### src/rtl/sm_xbee_pkg.sv
// Shared types, ASCII constants and message-layout helpers for the Xbee message transmitter.
package sm_xbee_pkg;

    localparam logic [7:0] CH_DASH = 8'h2D;
    localparam logic [7:0] CH_HASH = 8'h23;
    localparam logic [7:0] CH_D    = 8'h44;
    localparam logic [7:0] CH_E    = 8'h45;
    localparam logic [7:0] CH_I    = 8'h49;
    localparam logic [7:0] CH_M    = 8'h4D;
    localparam logic [7:0] CH_N    = 8'h4E;
    localparam logic [7:0] CH_P    = 8'h50;
    localparam logic [7:0] CH_S    = 8'h53;
    localparam logic [7:0] CH_V    = 8'h56;
    localparam logic [7:0] CH_W    = 8'h57;
    localparam logic [7:0] CH_Z    = 8'h5A;
    localparam logic [7:0] CH_1    = 8'h31;
    localparam logic [7:0] CH_2    = 8'h32;
    localparam logic [7:0] CH_3    = 8'h33;
    localparam logic [7:0] CH_NL   = 8'h0A;
    // Fallback character for codes that validation never lets through.
    localparam logic [7:0] CH_BAD  = 8'h3F;

    typedef enum logic [1:0] {
        MsgEnd  = 2'd0,
        MsgSi   = 2'd1,
        MsgSpim = 2'd2,
        MsgSdm  = 2'd3
    } msg_type_e;

    typedef enum logic [1:0] {
        StIdle,
        StLoad,
        StSend,
        StDone
    } ctrl_state_e;

    typedef struct packed {
        msg_type_e  mtype;
        logic [1:0] field;
        logic [1:0] node;
        logic [1:0] color;
    } req_t;

    function automatic logic [7:0] field_char(input logic [1:0] field);
        logic [7:0] c;
        unique case (field)
            2'd0:    c = CH_M;
            2'd1:    c = CH_P;
            2'd2:    c = CH_N;
            default: c = CH_V;
        endcase
        return c;
    endfunction

    function automatic logic [7:0] color_char(input logic [1:0] color);
        logic [7:0] c;
        unique case (color)
            2'd1:    c = CH_P;
            2'd2:    c = CH_W;
            2'd3:    c = CH_N;
            default: c = CH_BAD;
        endcase
        return c;
    endfunction

    function automatic logic [7:0] node_char(input logic [1:0] node);
        logic [7:0] c;
        unique case (node)
            2'd1:    c = CH_1;
            2'd2:    c = CH_2;
            2'd3:    c = CH_3;
            default: c = CH_BAD;
        endcase
        return c;
    endfunction

    // Total bytes of a message, including the optional trailing newline.
    function automatic logic [3:0] msg_len(input msg_type_e mtype, input logic nl);
        logic [3:0] n;
        unique case (mtype)
            MsgEnd:  n = 4'd5;
            MsgSi:   n = 4'd11;
            default: n = 4'd12;
        endcase
        return n + {3'b000, nl};
    endfunction

    // Byte at position idx; any index past the body is the newline.
    function automatic logic [7:0] msg_byte(input req_t r, input logic [3:0] idx);
        logic [7:0] b;
        logic [7:0] fc;
        logic [7:0] nc;
        logic [7:0] cc;
        fc = field_char(r.field);
        nc = node_char(r.node);
        cc = color_char(r.color);
        b  = CH_NL;
        unique case (r.mtype)
            MsgEnd: begin
                case (idx)
                    4'd0:    b = CH_E;
                    4'd1:    b = CH_N;
                    4'd2:    b = CH_D;
                    4'd3:    b = CH_DASH;
                    4'd4:    b = CH_HASH;
                    default: b = CH_NL;
                endcase
            end
            MsgSi: begin
                case (idx)
                    4'd0:    b = CH_S;
                    4'd1:    b = CH_I;
                    4'd2:    b = CH_DASH;
                    4'd3:    b = CH_S;
                    4'd4:    b = CH_I;
                    4'd5:    b = fc;
                    4'd6:    b = nc;
                    4'd7:    b = CH_DASH;
                    4'd8:    b = cc;
                    4'd9:    b = CH_DASH;
                    4'd10:   b = CH_HASH;
                    default: b = CH_NL;
                endcase
            end
            default: begin
                case (idx)
                    4'd0:    b = CH_S;
                    4'd1:    b = CH_DASH;
                    4'd2:    b = (r.mtype == MsgSpim) ? CH_P : CH_D;
                    4'd3:    b = CH_DASH;
                    4'd4:    b = CH_D;
                    4'd5:    b = CH_Z;
                    4'd6:    b = fc;
                    4'd7:    b = nc;
                    4'd8:    b = CH_DASH;
                    4'd9:    b = cc;
                    4'd10:   b = CH_DASH;
                    4'd11:   b = CH_HASH;
                    default: b = CH_NL;
                endcase
            end
        endcase
        return b;
    endfunction

endpackage

### src/rtl/sm_uart_byte_tx.sv
// Byte-level 8N1 UART serialiser. ready rises in the last stop-bit cycle so a new
// start can follow with no idle gap. CLKS_PER_BIT must be at least 2.
module sm_uart_byte_tx #(
    parameter int unsigned CLKS_PER_BIT = 434
) (
    input  logic       clk_50M,
    input  logic       rst,
    input  logic [7:0] data,
    input  logic       start,
    output logic       ready,
    output logic       tx
);

    localparam int unsigned CW = (CLKS_PER_BIT > 1) ? $clog2(CLKS_PER_BIT) : 1;
    localparam logic [CW-1:0] CNT_LAST = CW'(CLKS_PER_BIT - 1);
    localparam logic [CW-1:0] CNT_PRE  = CW'(CLKS_PER_BIT - 2);

    logic          active;
    logic [CW-1:0] clk_cnt;
    // 0 = start bit, 1..8 = data bits, 9 = stop bit
    logic [3:0]    bit_idx;
    logic [7:0]    shift;

    // Bit timing, shifting and line drive.
    always_ff @(posedge clk_50M or posedge rst) begin
        if (rst) begin
            active  <= 1'b0;
            clk_cnt <= '0;
            bit_idx <= 4'd0;
            shift   <= 8'd0;
            tx      <= 1'b1;
            ready   <= 1'b1;
        end else if (start && ready) begin
            active  <= 1'b1;
            clk_cnt <= '0;
            bit_idx <= 4'd0;
            shift   <= data;
            tx      <= 1'b0;
            ready   <= 1'b0;
        end else if (active) begin
            if (clk_cnt == CNT_LAST) begin
                clk_cnt <= '0;
                if (bit_idx == 4'd9) begin
                    active <= 1'b0;
                    tx     <= 1'b1;
                end else begin
                    bit_idx <= bit_idx + 4'd1;
                    if (bit_idx < 4'd8) begin
                        tx    <= shift[0];
                        shift <= {1'b0, shift[7:1]};
                    end else begin
                        tx <= 1'b1;
                    end
                end
            end else begin
                clk_cnt <= clk_cnt + 1'b1;
                if (bit_idx == 4'd9 && clk_cnt == CNT_PRE) begin
                    ready <= 1'b1;
                end
            end
        end
    end

endmodule

### src/rtl/sm_xbee_msg_tx.sv
// Xbee message transmitter: request FIFO, message expansion controller and UART serialiser.
module sm_xbee_msg_tx
    import sm_xbee_pkg::*;
#(
    parameter int unsigned CLK_FREQ       = 50000000,
    parameter int unsigned BAUD           = 115200,
    parameter int unsigned FIFO_DEPTH     = 4,
    parameter int unsigned APPEND_NEWLINE = 1
) (
    input  logic       clk_50M,
    input  logic       rst,
    input  logic       req_valid,
    output logic       req_ready,
    input  logic [1:0] req_type,
    input  logic [1:0] req_field,
    input  logic [1:0] req_node,
    input  logic [1:0] req_color,
    output logic       busy,
    output logic       msg_done,
    output logic       req_err,
    output logic       tx
);

    localparam int unsigned CLKS_PER_BIT = CLK_FREQ / BAUD;
    localparam int unsigned AW = $clog2(FIFO_DEPTH);
    localparam logic NL = (APPEND_NEWLINE != 0);

    // ---------------- request FIFO ----------------
    req_t        mem [FIFO_DEPTH];
    logic [AW:0] wr_ptr;
    logic [AW:0] rd_ptr;
    logic        empty;
    logic        full;
    logic        req_bad;
    logic        push;
    logic        pop;

    ctrl_state_e state;

    assign empty     = (wr_ptr == rd_ptr);
    assign full      = (wr_ptr[AW] != rd_ptr[AW]) && (wr_ptr[AW-1:0] == rd_ptr[AW-1:0]);
    assign req_ready = !full;
    // END carries no node/color, so only the other types are validated.
    assign req_bad   = (req_type != 2'd0) && ((req_node == 2'd0) || (req_color == 2'd0));
    assign push      = req_valid && !full && !req_bad;
    assign pop       = (state == StIdle) && !empty;

    // FIFO storage write.
    always_ff @(posedge clk_50M) begin
        if (push) begin
            mem[wr_ptr[AW-1:0]] <= '{mtype: msg_type_e'(req_type), field: req_field,
                                     node: req_node, color: req_color};
        end
    end

    // FIFO pointers and the rejected-request pulse.
    always_ff @(posedge clk_50M or posedge rst) begin
        if (rst) begin
            wr_ptr  <= '0;
            rd_ptr  <= '0;
            req_err <= 1'b0;
        end else begin
            if (push) wr_ptr <= wr_ptr + 1'b1;
            if (pop)  rd_ptr <= rd_ptr + 1'b1;
            req_err <= req_valid && !full && req_bad;
        end
    end

    // ---------------- controller ----------------
    req_t       cur;
    logic [3:0] len;
    logic [3:0] idx;
    logic [7:0] data;
    logic       pend;
    logic       ser_ready;
    logic       ser_start;

    // A byte is handed over in the cycle the serialiser reports ready.
    assign ser_start = (state == StSend) && pend && ser_ready;
    assign busy      = (state != StIdle) || !empty;

    // Message sequencing: pop, load first byte, feed bytes, signal completion.
    always_ff @(posedge clk_50M or posedge rst) begin
        if (rst) begin
            state    <= StIdle;
            cur      <= '0;
            len      <= 4'd0;
            idx      <= 4'd0;
            data     <= 8'd0;
            pend     <= 1'b0;
            msg_done <= 1'b0;
        end else begin
            msg_done <= 1'b0;
            unique case (state)
                StIdle: begin
                    if (!empty) begin
                        cur   <= mem[rd_ptr[AW-1:0]];
                        state <= StLoad;
                    end
                end
                StLoad: begin
                    len   <= msg_len(cur.mtype, NL);
                    idx   <= 4'd0;
                    data  <= msg_byte(cur, 4'd0);
                    pend  <= 1'b1;
                    state <= StSend;
                end
                StSend: begin
                    if (pend) begin
                        if (ser_ready) begin
                            if (idx == len - 4'd1) begin
                                pend <= 1'b0;
                            end else begin
                                idx  <= idx + 4'd1;
                                data <= msg_byte(cur, idx + 4'd1);
                            end
                        end
                    end else if (ser_ready) begin
                        // ready returns in the final stop-bit cycle of the last byte
                        msg_done <= 1'b1;
                        state    <= StDone;
                    end
                end
                StDone: begin
                    state <= StIdle;
                end
            endcase
        end
    end

    sm_uart_byte_tx #(
        .CLKS_PER_BIT(CLKS_PER_BIT)
    ) u_uart (
        .clk_50M(clk_50M),
        .rst    (rst),
        .data   (data),
        .start  (ser_start),
        .ready  (ser_ready),
        .tx     (tx)
    );

endmodule

### config.mk
export PLATFORM = asap7
export DESIGN_NAME = sm_xbee_msg_tx
export DESIGN_NICKNAME = d
export VERILOG_FILES = /design/src/rtl/sm_xbee_pkg.sv /design/src/rtl/sm_uart_byte_tx.sv /design/src/rtl/sm_xbee_msg_tx.sv
export SDC_FILE = /design/constraint.sdc
export NUM_CORES = 1
export LEC_CHECK = 0
export ABC_AREA = 1
export BUFFER_PORTS_ARGS = -buffer_cell BUFx2_ASAP7_75t_R
export CORE_MARGIN = 1.5
export CORE_UTILIZATION = 69
export CORNER = TC
export CTS_BUF_LIST = BUFx8_ASAP7_75t_R
export DETAILED_ROUTE_END_ITERATION = 12
export GPL_TIMING_DRIVEN = 0
export PLACE_DENSITY_LB_ADDON = 0.25
export SYNTH_ARGS = -nofsm -noshare
export SYNTH_HDL_FRONTEND = slang
export SYNTH_SLANG_ARGS = --single-unit
export TNS_END_PERCENT = 30
### constraint.sdc
# times in ps, capacitances in fF
create_clock -name clk_50M -period 740 [get_ports clk_50M]
set_input_delay 0 -clock clk_50M [delete_from_list [all_inputs] [get_ports clk_50M]]
set_output_delay 0 -clock clk_50M [all_outputs]
set_load 2 [all_outputs]
======== Word-level counts from Yosys, hierarchy flattened ========
Memory sizes are Yosys's and may differ from the RTL's. A register that Yosys moved wholly into a read port is not among the register bits.
Cells that the tools add are included.
cells by class
  add/sub/neg operators ................... 7
  magnitude comparators ................... 1
  eq/ne operators ......................... 38
  muxes and demuxes ....................... 57
  bitwise gates (word level) .............. 1
  reduce and logical (&&, ||, !) cells .... 39
operator list
  kind                                                                   count
  8-bit one-hot mux with 9 select lines                                  1
  8-bit 2-to-1 mux                                                       8
  8-bit one-hot mux with 7 select lines                                  1
  7-bit one-hot mux with 5 select lines                                  1
  4-bit 2-to-1 mux                                                       8
  8-bit one-hot mux with 2 select lines                                  2
  9-bit 2-to-1 mux                                                       3
  1-bit 2-to-1 mux                                                       21
  7-bit one-hot mux with 3 select lines                                  1
  4-bit equality test, second input constant                             5
  9-bit equality test, second input constant                             2
  2-bit equality test, second input constant                             8
  4-bit by 3-bit equality test with 1-bit output, second input constant  4
  4-bit one-hot mux with 2 select lines                                  2
  5-bit one-hot mux with 3 select lines                                  1
  2-bit nonzero test                                                     7
  4-bit by 1-bit adder with 4-bit output, second input constant          3
  4-bit one-hot mux with 3 select lines                                  1
  2-bit by 1-bit equality test with 1-bit output, second input constant  5
  1-bit logical AND                                                      10
  2-bit zero test                                                        5
  5-bit 2-to-1 mux                                                       2
  9-bit by 1-bit adder with 9-bit output, second input constant          1
  3-bit AND reduction                                                    3
  other kinds (23)                                                       38
word-level totals
  flip-flop bits (word level) ............. 51
  RAM bits ................................ 32
  bits of input ports ..................... 11
  output and inout bits ................... 5
  logic and storage cells ................. 159
  memories kept ........................... 1
memories
  name  depth  width  read ports  clocked after Yosys merged registers in  wr ports  line                  RTL
  mem   4      8      1           1                                        1         sm_xbee_msg_tx.sv:29  req_t mem [FIFO_DEPTH];

======== Logic depth before layout (Yosys ltp) ========
Gate-level depths: netlist of the first run.
  depth after elaboration ................. 9
  mapped depth ............................ 11
  depth with buffers taken out ............ 10

======== By module ========
From an unflattened synthesis of the first run, not the netlist that was laid out.
unflattened totals
  cell total of the unflattened synthesis .. 624
  area, all modules ....................... 82.246 um^2
by module, submodules not included
  module           instances  cells each  area each (um^2)  sequential area each (um^2)
  sm_xbee_msg_tx   1          446         58.378            22.220
  sm_uart_byte_tx  1          178         23.867            9.098

======== Worst setup path before layout of the first run ========
OpenSTA, ideal clock, no wires.
  path kind ............................... register to register
  from .................................... register wr_ptr[1]
  to ...................................... memory mem[3][6] (netlist bit)
  arrival ................................. 315.6 ps
  required time ........................... 723.1 ps
  slack ................................... 407.5 ps
  cell stages (with the launch flop) ...... 11
  buffers on the path ..................... 2
  clock period less this slack ............ 332.5 ps
  path through ............................ DFFASRHQNx1 -> XOR2x1 -> OR3x1 -> BUFx6f -> NAND2x2 -> NOR2x2 -> NAND2x2 -> NOR2x2 -> BUFx12f -> NOR2x1 -> AO21x2
on the way
  longest elaborated chain between the ends .. 7
ends and longest elaborated chain
  element                                 line                  RTL
  start, declared                         sm_xbee_msg_tx.sv:30  logic [AW:0] wr_ptr;
  start signal, assigned                  sm_xbee_msg_tx.sv:63  if (push) wr_ptr <= wr_ptr + 1'b1;
  2-bit equality test                     sm_xbee_msg_tx.sv:41  assign full = (wr_ptr[AW] != rd_ptr[AW]) && (wr_ptr[AW-1:0] == rd_ptr[AW-1:0]);
  1-bit logical AND                       sm_xbee_msg_tx.sv:41
  1-bit zero test                         n/a
  via req_ready                           sm_xbee_msg_tx.sv:13  output logic req_ready,
  1-bit logical AND (2 in series)         sm_xbee_msg_tx.sv:45  assign push = req_valid && !full && !req_bad;
  1-bit 2-to-1 mux                        sm_xbee_msg_tx.sv:50  if (push) begin
  1-bit 2-to-1 mux (not written as such)  sm_xbee_msg_tx.sv:51  mem[wr_ptr[AW-1:0]] <= '{mtype: msg_type_e'(req_type), field: req_field,
  end, declared                           sm_xbee_msg_tx.sv:29
The timed path passes the listed nets, and every way through them passes these cells.

======== Worst setup path in the final report of the first run ========
  from .................................... register wr_ptr[1]
  to ...................................... memory mem[3][6] (netlist bit)
on the way
  longest elaborated chain between the ends .. 7
ends and longest elaborated chain
  element                                 line
  2-bit equality test                     sm_xbee_msg_tx.sv:41
  1-bit logical AND                       sm_xbee_msg_tx.sv:41
  1-bit zero test                         sm_xbee_msg_tx.sv:45
  1-bit logical AND (2 in series)         sm_xbee_msg_tx.sv:45
  1-bit 2-to-1 mux                        sm_xbee_msg_tx.sv:50
  1-bit 2-to-1 mux (not written as such)  sm_xbee_msg_tx.sv:51
Parallel ways exist; a longest one is shown, timed or not.

==> flow_summary.json, run 1 <==
{
  "cts_tree": "done",
  "multiInputGateArea_sq_um": 41.2,
  "area_growth_pct": 12.8,
  "grt_pass1_wl_mm": 2.36,
  "pwr-share-comb_pct": 27.8,
  "cts_buffers": 9,
  "reg2reg_depth": 10,
  "core_sq_um": 109,
  "grt_max_degree": 32,
  "slew_violations": 0,
  "max_freq_mhz": 2820,
  "io_buffers": 15,
  "synth_top_area_share_pct": 27.8,
  "via_count": 5355,
  "synth.avg_cell_area_sq_um": 0.131,
  "reg2reg_to": "mem[3][6]",
  "fin_nets": 709,
  "row_count": 38,
  "die_y_microns": 13.6,
  "internal-power_mw": 0.272,
  "power_frac_seq_pct": 47.7,
  "ant_nets": 0,
  "dp_hpwl_mm": 1.04,
  "io_pins": 16,
  "grt_pass1_vias": 5148,
  "insertedDiodeCount": 0,
  "status": "completed",
  "cts_sinks": 89,
  "synth-async-reset-ratio_pct": 64.0,
  "fill_cells": 484,
  "cp.required_ps": 786,
  "die_w_microns": 13.6,
  "crit_type": "reg -> reg",
  "endpoint_kind": "flop",
  "firstDrtPassIters": 4,
  "synth_commonest_cells": "81 x NOR2x1, 76 x INVx1, 66 x AO21x1",
  "gp_congestion": 0.583,
  "pwr-share-clk_pct": 24.5,
  "ys.warnings.count": 1,
  "drcViolationCount": 0,
  "worst_clock_skew_ps": 3.63,
  "synth.largest_area_cell": "DFFASRHQNx1",
  "rsz0062_at_grt": "false",
  "startpoint_type": "flop",
  "cp_max_fo": 10,
  "start_util_pct": 71.7,
  "maxCapViolCount": 0,
  "routed_wl_mm": 1.40,
  "rrSetupSlack_ps": 385,
  "slew_headroom_pct": 61.8,
  "htreeDepth": 3,
  "synth_area_leaders": "DFFASRHQNx1 28%, DFFHQNx1 12%, NOR2x1 9.1%, AO21x1 7.4%, NAND2x1 5.5%",
  "worstSetupEndpoint": "mem[3][6]",
  "cts_buffer_depth": 2,
  "ys_ff_latch": 89,
  "syn_inst": 594,
  "syn-cell-area_sq_um": 77.8,
  "max-vdd-ir-drop_v": 0.00250,
  "track_usage_pct": 9.65,
  "post_drt_wl_per_cell_microns": 1.80,
  "layout-drive-gt1-share_pct": 22.2,
  "vias_per_cell": 6.87,
  "p_sw_share_pct": 31.6,
  "p_per_area_nw_per_um2": 4530,
  "r2r-start": "wr_ptr[1]",
  "fin_crit_sh_pct": 47.9,
  "final-hold-violation-count": 0,
  "ys_types": 42,
  "worstMarginPinSlew_ps": 122,
  "fin_crit_ps": 355,
  "crit_start": "wr_ptr[1]",
  "dieArea_sq_um": 186,
  "ys_seq_area_share_pct": 39.8,
  "ff_latch_area_sq_um": 30.9,
  "cp.arrival_ps": 400,
  "clockRootBuffer": "BUFx8",
  "synth_most_common_cell": "NOR2x1",
  "p_leak_nw": 76.0,
  "drt_iter0_markers": 83,
  "clk_latency_ps": 55,
  "clk_pin_slew_worst_paths_ps": 18,
  "finalSetupViolCount": 0,
  "grt-ovfl-total": 0,
  "hp-class": "in -> reg",
  "holdWs_ps": 4.24,
  "synth_top_flop_cell": "DFFASRHQNx1",
  "setup_tns_ps": 0,
  "switchingPower_mw": 0.126
}
-- power groups by stage --
stage | clock (mW) | sequential (mW) | combinational (mW)
final | 0.0973 | 0.190 | 0.111
after global routing | 0.102 | 0.192 | 0.117
after CTS | 0.0979 | 0.190 | 0.109
after detailed placement | 0 | 0.193 | 0.107
after global placement | 0 | 0.193 | 0.104
after floorplan | 0 | 0.191 | 0.0965
-- metrics by stage --
step	setup slack (ps)	cells	utilization, %	total power [mW]	instance area, sq um
2_1_floorplan	407	650	-	0.288	80.3
3_3_place_gp	394	741	77.0	0.297	83.6
3_5_place_dp	389	742	77.3	0.300	83.9
4_1_cts	389	779	80.8	0.397	87.8
5_1_grt	375	779	80.8	0.410	87.8
6_report	385	779	80.8	0.398	87.8
-- flip-flops by register name, indices dropped and copies added, names as in the netlist --
signal / count
msg_done: 1
len: 4
u_uart.shift: 7
state: 2
wr_ptr: 3
req_err: 1
u_uart.tx: 1
u_uart.ready: 1
cur: 8
u_uart.bit_idx: 4
u_uart.active: 1
data: 7
idx: 4
mem: 32
rd_ptr: 3
u_uart.clk_cnt: 9
pend: 1
-- worst min-delay path by stage --
stage | startpoint | cells past startpoint | to
2_1_floorplan | req_valid | 1 | req_err
3_3_place_gp | req_valid | 2 | req_err
3_5_place_dp | req_valid | 2 | req_err
4_1_cts | req_field[0] | 4 | mem[1][4]
5_1_grt | req_field[0] | 4 | mem[1][4]
6_report | req_field[1] | 4 | mem[0][5]
-- per-layer routing --
metal	global-route usage (%)	up-vias	wire (microns)
M1	-	2096	-
M2	19.8	2946	472
M3	22.7	280	800
M4	1.99	33	105
M5	1.82	0	22
M6	0	0	0
M7	0	-	0
-- layout make-up --
cell class,instances,area share (%)
tie cells,57,2.84
repair buffers,37,3.36
inverters,80,4.09
plain buffers,20,2.31
clock inverters,7,0.847
multi-input cells,404,47.0
clock buffers,9,1.79
well taps,76,2.52
flip-flops and latches,89,35.2
-- cells by family (layout without fill, tap and decap cells) --
kind of cell	count (synthesis)	count (layout)	share of synthesized area [%]
simple gates	223	223	27.0
buf+inv	100	153	7.19
xor+xnor	15	15	3.13
flops	89	89	39.8
compound gates	166	166	22.9
other cells	1	57	0.0562
-- repair_timing --
| action | 4_1_cts | 5_1_grt |
|---|---|---|
| setup buffers | 0 | 0 |
| endpoints found under the hold margin | 60 | 0 |
| gates resized for setup | 0 | 0 |
| hold buffers | 21 | 0 |
-- cell usage in the layout (no fill, tap or decap), drive strengths merged, types with 7 or more instances in the layout --
cell	instances
OA21	7
OAI21	29
AOI21	29
INV	86
DFFASRHQN	57
AND4	8
DFFHQN	32
AO21	80
AND2	23
AND3	20
NOR2	87
TIEHI	57
OR3	12
BUF	66
NAND2	54
AO221	8
XOR2	12
-- worst max-delay path, cell delays in order, from the launching register on --
cell and delay, ps:
DFFASRHQNx1 93, XOR2x1 43, OR3x1 37, BUFx6f 21
NAND2x2 12, NOR2x2 18, NAND2x2 23, NOR2x2 34
BUFx12f 33, NOR2x1 10, AO21x2 17
Power figures use the tool's default switching activity.
==> inputs of run 2 (changes only) <==
--- a/config.mk
+++ b/config.mk
@@ -8,7 +8,7 @@
 export ABC_AREA = 1
 export BUFFER_PORTS_ARGS = -buffer_cell BUFx2_ASAP7_75t_R
 export CORE_MARGIN = 1.5
-export CORE_UTILIZATION = 69
+export CORE_UTILIZATION = 64
 export CORNER = TC
 export CTS_BUF_LIST = BUFx8_ASAP7_75t_R
 export DETAILED_ROUTE_END_ITERATION = 12
==> constraint.sdc (replaced) <==
# times in ps, capacitances in fF
create_clock -name clk_50M -period 335 [get_ports clk_50M]
set_input_delay 0 -clock clk_50M [delete_from_list [all_inputs] [get_ports clk_50M]]
set_output_delay 0 -clock clk_50M [all_outputs]
set_load 2 [all_outputs]
==> run 2 against run 1 <==
  * Clock skew rose by 1.3 ps
  * Critical endpoint is now data[3]
  * Critical path depth did not move
  * Cell count rose by 1.4%
  * Routed wire length fell by 0.21%
  * Sequential share of layout area fell by 0.37 points
==> flow_summary.json, run 2 (synthesis gave the netlist of run 1 again) <==
{
  "min_path_cells": 4,
  "grt_pass1_wl_mm": 2.30,
  "cp.required_ps": 373,
  "internal-power_mw": 0.603,
  "post_drt_wl_per_cell_microns": 1.77,
  "ant_nets": 0,
  "die_w_microns": 14.0,
  "start_util_pct": 65.7,
  "pwr-share-clk_pct": 24.5,
  "hp-start": "req_field[0]",
  "routed_wl_mm": 1.40,
  "setup_slack_ps": 4.88,
  "endpoint_kind": "flop",
  "slowest_stage": "DFFASRHQNx1",
  "cts_sinks": 89,
  "max_freq_mhz": 3030,
  "pwr-share-comb_pct": 28.3,
  "min_to": "mem[1][4]",
  "power_frac_seq_pct": 47.2,
  "layout-drive-gt1-share_pct": 23.4,
  "p_sw_share_pct": 31.5,
  "dp_hpwl_mm": 1.05,
  "path_cells": "BUFx3 -> INVx1 -> NAND2x2 -> NOR2x1 -> NOR2x1 -> NAND3x1 -> NOR2x1 -> OAI21x1 -> OAI21x1 -> OAI21x1",
  "insertedDiodeCount": 0,
  "core_sq_um": 118,
  "p_per_area_nw_per_um2": 9920,
  "cts_buffers": 9,
  "slew_violations": 0,
  "fin_crit_ps": 330,
  "die_y_microns": 14.0,
  "final_core_util_pct": 74.9,
  "holdWs_ps": 3.18,
  "grt_pass1_vias": 5026,
  "fin_nets": 716,
  "fin_crit_sh_pct": 98.5,
  "status": "completed",
  "hp-class": "in -> reg",
  "htreeDepth": 3,
  "startpoint_type": "flop",
  "switchingPower_mw": 0.277,
  "largest_reg_flops": 32,
  "rsz0062_at_grt": "true",
  "clk_latency_ps": 57,
  "layout_commonest_cell": "NOR2x1",
  "final_cells": 790,
  "grt_max_degree": 31,
  "grt-ovfl-total": 0,
  "cts_buffer_depth": 2,
  "crit_type": "reg -> reg",
  "cp_max_fo": 8,
  "rrSetupSlack_ps": 5,
  "area_growth_pct": 14.0,
  "track_usage_pct": 8.76,
  "via_count": 5451,
  "final_cell_mix": "80 x NOR2x1, 74 x INVx1, 66 x AO21x1, 57 x DFFASRHQNx1, 57 x TIEHIx1",
  "drt_iter0_markers": 137,
  "io_buffers": 15,
  "p_total_mw": 0.880,
  "finalSetupViolCount": 0,
  "cp.arrival_ps": 368,
  "final-hold-violation-count": 0,
  "clockRootBuffer": "BUFx8",
  "dp.cells": 746,
  "max-vdd-ir-drop_v": 0.00633,
  "drcViolationCount": 0,
  "place_ws_ps": -16.6,
  "gp_congestion": 0.572,
  "maxCapViolCount": 0,
  "p_leak_nw": 77.7,
  "vias_per_cell": 6.90,
  "row_count": 40,
  "reg2reg_to": "data[3]",
  "worst_clock_skew_ps": 4.97,
  "io_pins": 16,
  "slew_headroom_pct": 59.7,
  "worstMarginPinSlew_ps": 129,
  "cts_tree": "done",
  "reg2reg_depth": 10,
  "dieArea_sq_um": 197,
  "cpPeakStageDelay_ps": 56,
  "r2r-start": "idx[2]",
  "firstDrtPassIters": 4,
  "clk_pin_slew_worst_paths_ps": 18
}
[run 2: critical path: cells and delay by family (launching register included)]
family                 cells  cell delay [ps]
DFF                        1               56
AOI/OAI and AO/OA          3               41
and+or+nand+nor            5              146
buffers and inverters      2               63
[run 2: layout make-up]
type | instances | area, sq um
Multi-Input combinational cell | 404 | 41.4
Sequential cell | 89 | 30.9
Fill cell | 525 | 29.7
Clock buffer | 9 | 1.57
Tie cell | 57 | 2.49
Clock inverter | 7 | 0.744
Tap cell | 80 | 2.33
Inverter | 80 | 3.60
Buffer | 20 | 2.03
Timing Repair Buffer | 44 | 3.56
[run 2: metal layers]
layer	vias to the layer above	track usage [%]	wire [microns]
M4	39	1.67	115
M5	4	1.74	23
M3	331	20.0	777
M1	2108	-	-
M7	-	0	0
M6	0	0	0
M2	2969	18.7	479
[run 2: power by group through the flow]
stage	sequential, mW	clock [mW]	combinational, mW
finish	0.415	0.216	0.249
global route	0.419	0.226	0.261
CTS	0.415	0.217	0.248
detailed placement	0.427	0	0.236
global placement	0.426	0	0.230
floorplan	0.422	0	0.213
[run 2: worst max-delay path by stage]
stage | startpoint | slack (ps) | end
finish | idx[2] | 5 | data[3]
global route | idx[2] | -5 | data[3]
CTS | state[0] | -0.3 | u_uart.bit_idx[0]
detailed placement | state[0] | -17 | u_uart.bit_idx[0]
global placement | state[0] | -11 | u_uart.bit_idx[1]
floorplan | wr_ptr[1] | 2 | mem[3][6]
[run 2: per-stage QoR]
step,cell area [sq um],TNS [ps]
after detailed placement,84.0,-154
final,88.7,0
after global placement,83.7,-75.0
after floorplan,80.3,0
after CTS,88.0,-0.324
after global routing,88.7,-20.4
[run 2: repair_timing]
item                                    4_1_cts  5_1_grt
endpoints found under the hold margin        61        0
gates resized for setup                       1        3
cloned                                        0        0
pin swaps                                     0        1
hold buffers                                 21        0
endpoints found under the setup margin       23       16
setup buffers                                 1        6
==> inputs of run 3 (changes only) <==
--- a/config.mk
+++ b/config.mk
@@ -7,8 +7,10 @@
 export LEC_CHECK = 0
 export ABC_AREA = 1
 export BUFFER_PORTS_ARGS = -buffer_cell BUFx2_ASAP7_75t_R
+export CELL_PAD_IN_SITES_DETAIL_PLACEMENT = 0
+export CELL_PAD_IN_SITES_GLOBAL_PLACEMENT = 1
 export CORE_MARGIN = 1.5
-export CORE_UTILIZATION = 64
+export CORE_UTILIZATION = 52
 export CORNER = TC
 export CTS_BUF_LIST = BUFx8_ASAP7_75t_R
 export DETAILED_ROUTE_END_ITERATION = 12
==> run 3 against run 2 <==
  * Cell count rose by 1.5%
  * Maximum frequency fell by 0.29%
  * Non-clock buffer count rose by 4
  * Die area rose by 18%
  * Total power rose by 1.2%
  * Cell area rose by 1.1%
  * Sequential power barely moved
  * Clock-buffer cell count rose by 1
  * First-iteration DRC count fell by 54%
  * Largest power group unchanged
==> flow_summary.json, run 3 (synthesis gave the netlist of run 1 again) <==
{
  "final_cell_mix": "79 x NOR2x1, 74 x INVx1, 66 x AO21x1, 57 x DFFASRHQNx1, 57 x TIEHIx1",
  "drcViolationCount": 0,
  "io_pins": 16,
  "worstMarginPinSlew_ps": 101,
  "cts_tree": "done",
  "clk_latency_ps": 56,
  "firstDrtPassIters": 3,
  "post_drt_wl_per_cell_microns": 1.73,
  "grt-ovfl-total": 0,
  "via_count": 5254,
  "io_buffers": 15,
  "core_sq_um": 145,
  "crit_type": "reg -> reg",
  "start_util_pct": 53.7,
  "vias_per_cell": 6.55,
  "fill_cells": 792,
  "clk_pin_slew_worst_paths_ps": 19,
  "final-hold-violation-count": 0,
  "insertedDiodeCount": 0,
  "cp_max_fo": 8,
  "p_leak_nw": 78.9,
  "gp_congestion": 0.550,
  "finalSetupViolCount": 0,
  "track_usage_pct": 7.59,
  "grt_max_degree": 28,
  "dieArea_sq_um": 232,
  "setup_slack_ps": 3.90,
  "max-vdd-ir-drop_v": 0.00308,
  "routed-wl-m4_microns": 84,
  "cts_buffers": 9,
  "holdWs_ps": 3.75,
  "area_growth_pct": 15.2,
  "rsz0062_at_grt": "true",
  "final_cells": 802,
  "final_core_util_pct": 61.9,
  "hp-class": "in -> reg",
  "die_w_microns": 15.2,
  "startpoint_type": "flop",
  "fin_crit_sh_pct": 98.8,
  "slew_violations": 0,
  "grt_pass1_vias": 4985,
  "drt_iter0_markers": 63,
  "largest_reg_flops": 32,
  "dp_hpwl_mm": 1.06,
  "cp.required_ps": 374,
  "layout-drive-gt1-share_pct": 23.8,
  "wl_m2_microns": 526,
  "p_per_area_nw_per_um2": 9920,
  "die_y_microns": 15.2,
  "grt_pass1_wl_mm": 2.31,
  "row_count": 44,
  "slew_headroom_pct": 68.5,
  "worst_clock_skew_ps": 4.25,
  "maxCapViolCount": 0,
  "ant_nets": 0,
  "cts_buffer_depth": 2,
  "endpoint_kind": "flop",
  "layout_commonest_cell": "NOR2x1",
  "status": "completed",
  "cts_sinks": 89,
  "cp.arrival_ps": 370,
  "place_ws_ps": -17.3,
  "max_freq_mhz": 3020,
  "fin_nets": 720,
  "clockRootBuffer": "BUFx8",
  "fin_crit_ps": 331,
  "htreeDepth": 3,
  "dp.cells": 755,
  "routed_wl_mm": 1.38,
  "route.m3.wl_microns": 753
}
[run 3: changes by cell type in the layout (fill, tap and decap cells not counted), sizes merged]
cell  previous run  this run
INV             86        85
BUF             73        78
[run 3: worst max-delay path, cell delays in order, from the launching register on]
cell and delay (ps):
DFFASRHQNx1 57, BUFx3 30, INVx1 32, NAND2x2 25, NOR2x1 43, NOR2x1 32
NAND3x1 30, NOR2x1 19, OAI21x1 16, OAI21x1 14, OAI21x1 12
[run 3: report_power, final]
part           total [mW]  switching (mW)  leakage, nW  internal [mW]
clock               0.228           0.118         2.99          0.110
combinational       0.248           0.108         59.2          0.139
sequential          0.414          0.0491         16.7          0.365
total               0.890           0.275         78.9          0.614
[run 3: metrics by stage]
step / instance area (sq um) / total power [mW] / setup TNS [ps]
floorplan: 80.3 / 0.635 / 0
global placement: 83.9 / 0.656 / -95.9
detailed placement: 84.6 / 0.662 / -138
CTS: 88.9 / 0.894 / -2.40
global route: 89.7 / 0.919 / -24.9
finish: 89.7 / 0.890 / 0
[run 3: what timing repair did]
item                                   in CTS  in global routing
setup endpoints to repair                  18                 18
endpoints found under the hold margin      64                  0
pin swaps                                   0                  0
hold buffers                               23                  0
setup buffers                               1                  7
resized for setup                           1                  4
[run 3: area by class of cell]
cell class | count | area (sq um) | area share (%)
timing repair buffer | 48 | 4.11 | 4.58
tie | 57 | 2.49 | 2.78
multi-input combinational | 404 | 41.5 | 46.2
clock inverter | 6 | 0.729 | 0.813
buffer | 20 | 2.04 | 2.28
clock buffer | 10 | 1.75 | 1.95
sequential | 89 | 30.9 | 34.5
tap | 88 | 2.57 | 2.86
inverter | 80 | 3.60 | 4.01
[run 3: per-layer routing]
| layer | vias to the layer above | GRT usage (%) | part of all wire [%] |
|---|---|---|---|
| M5 | 0 | 1.58 | 1.4 |
| M1 | 2116 | - | - |
| M4 | 20 | 1.80 | 6.1 |
| M7 | - | 0 | 0 |
| M2 | 2933 | 16.8 | 38 |
| M3 | 185 | 16.4 | 54 |
| M6 | 0 | 0 | 0 |
[run 3: final timing paths]
check | from | to | slack (ps) | cells after the start
worst max-delay path | idx[2] | data[3] | 4 | 10
worst min register to register | data[3] | data[3] | 58 | 1
min in group asynchronous | rst | wr_ptr[1] | 15 | 6
worst min-delay path | req_field[0] | mem[1][4] | 4 | 4
worst max register to register | idx[2] | data[3] | 4 | 10
max in group asynchronous | rst | u_uart.ready | 255 | 7
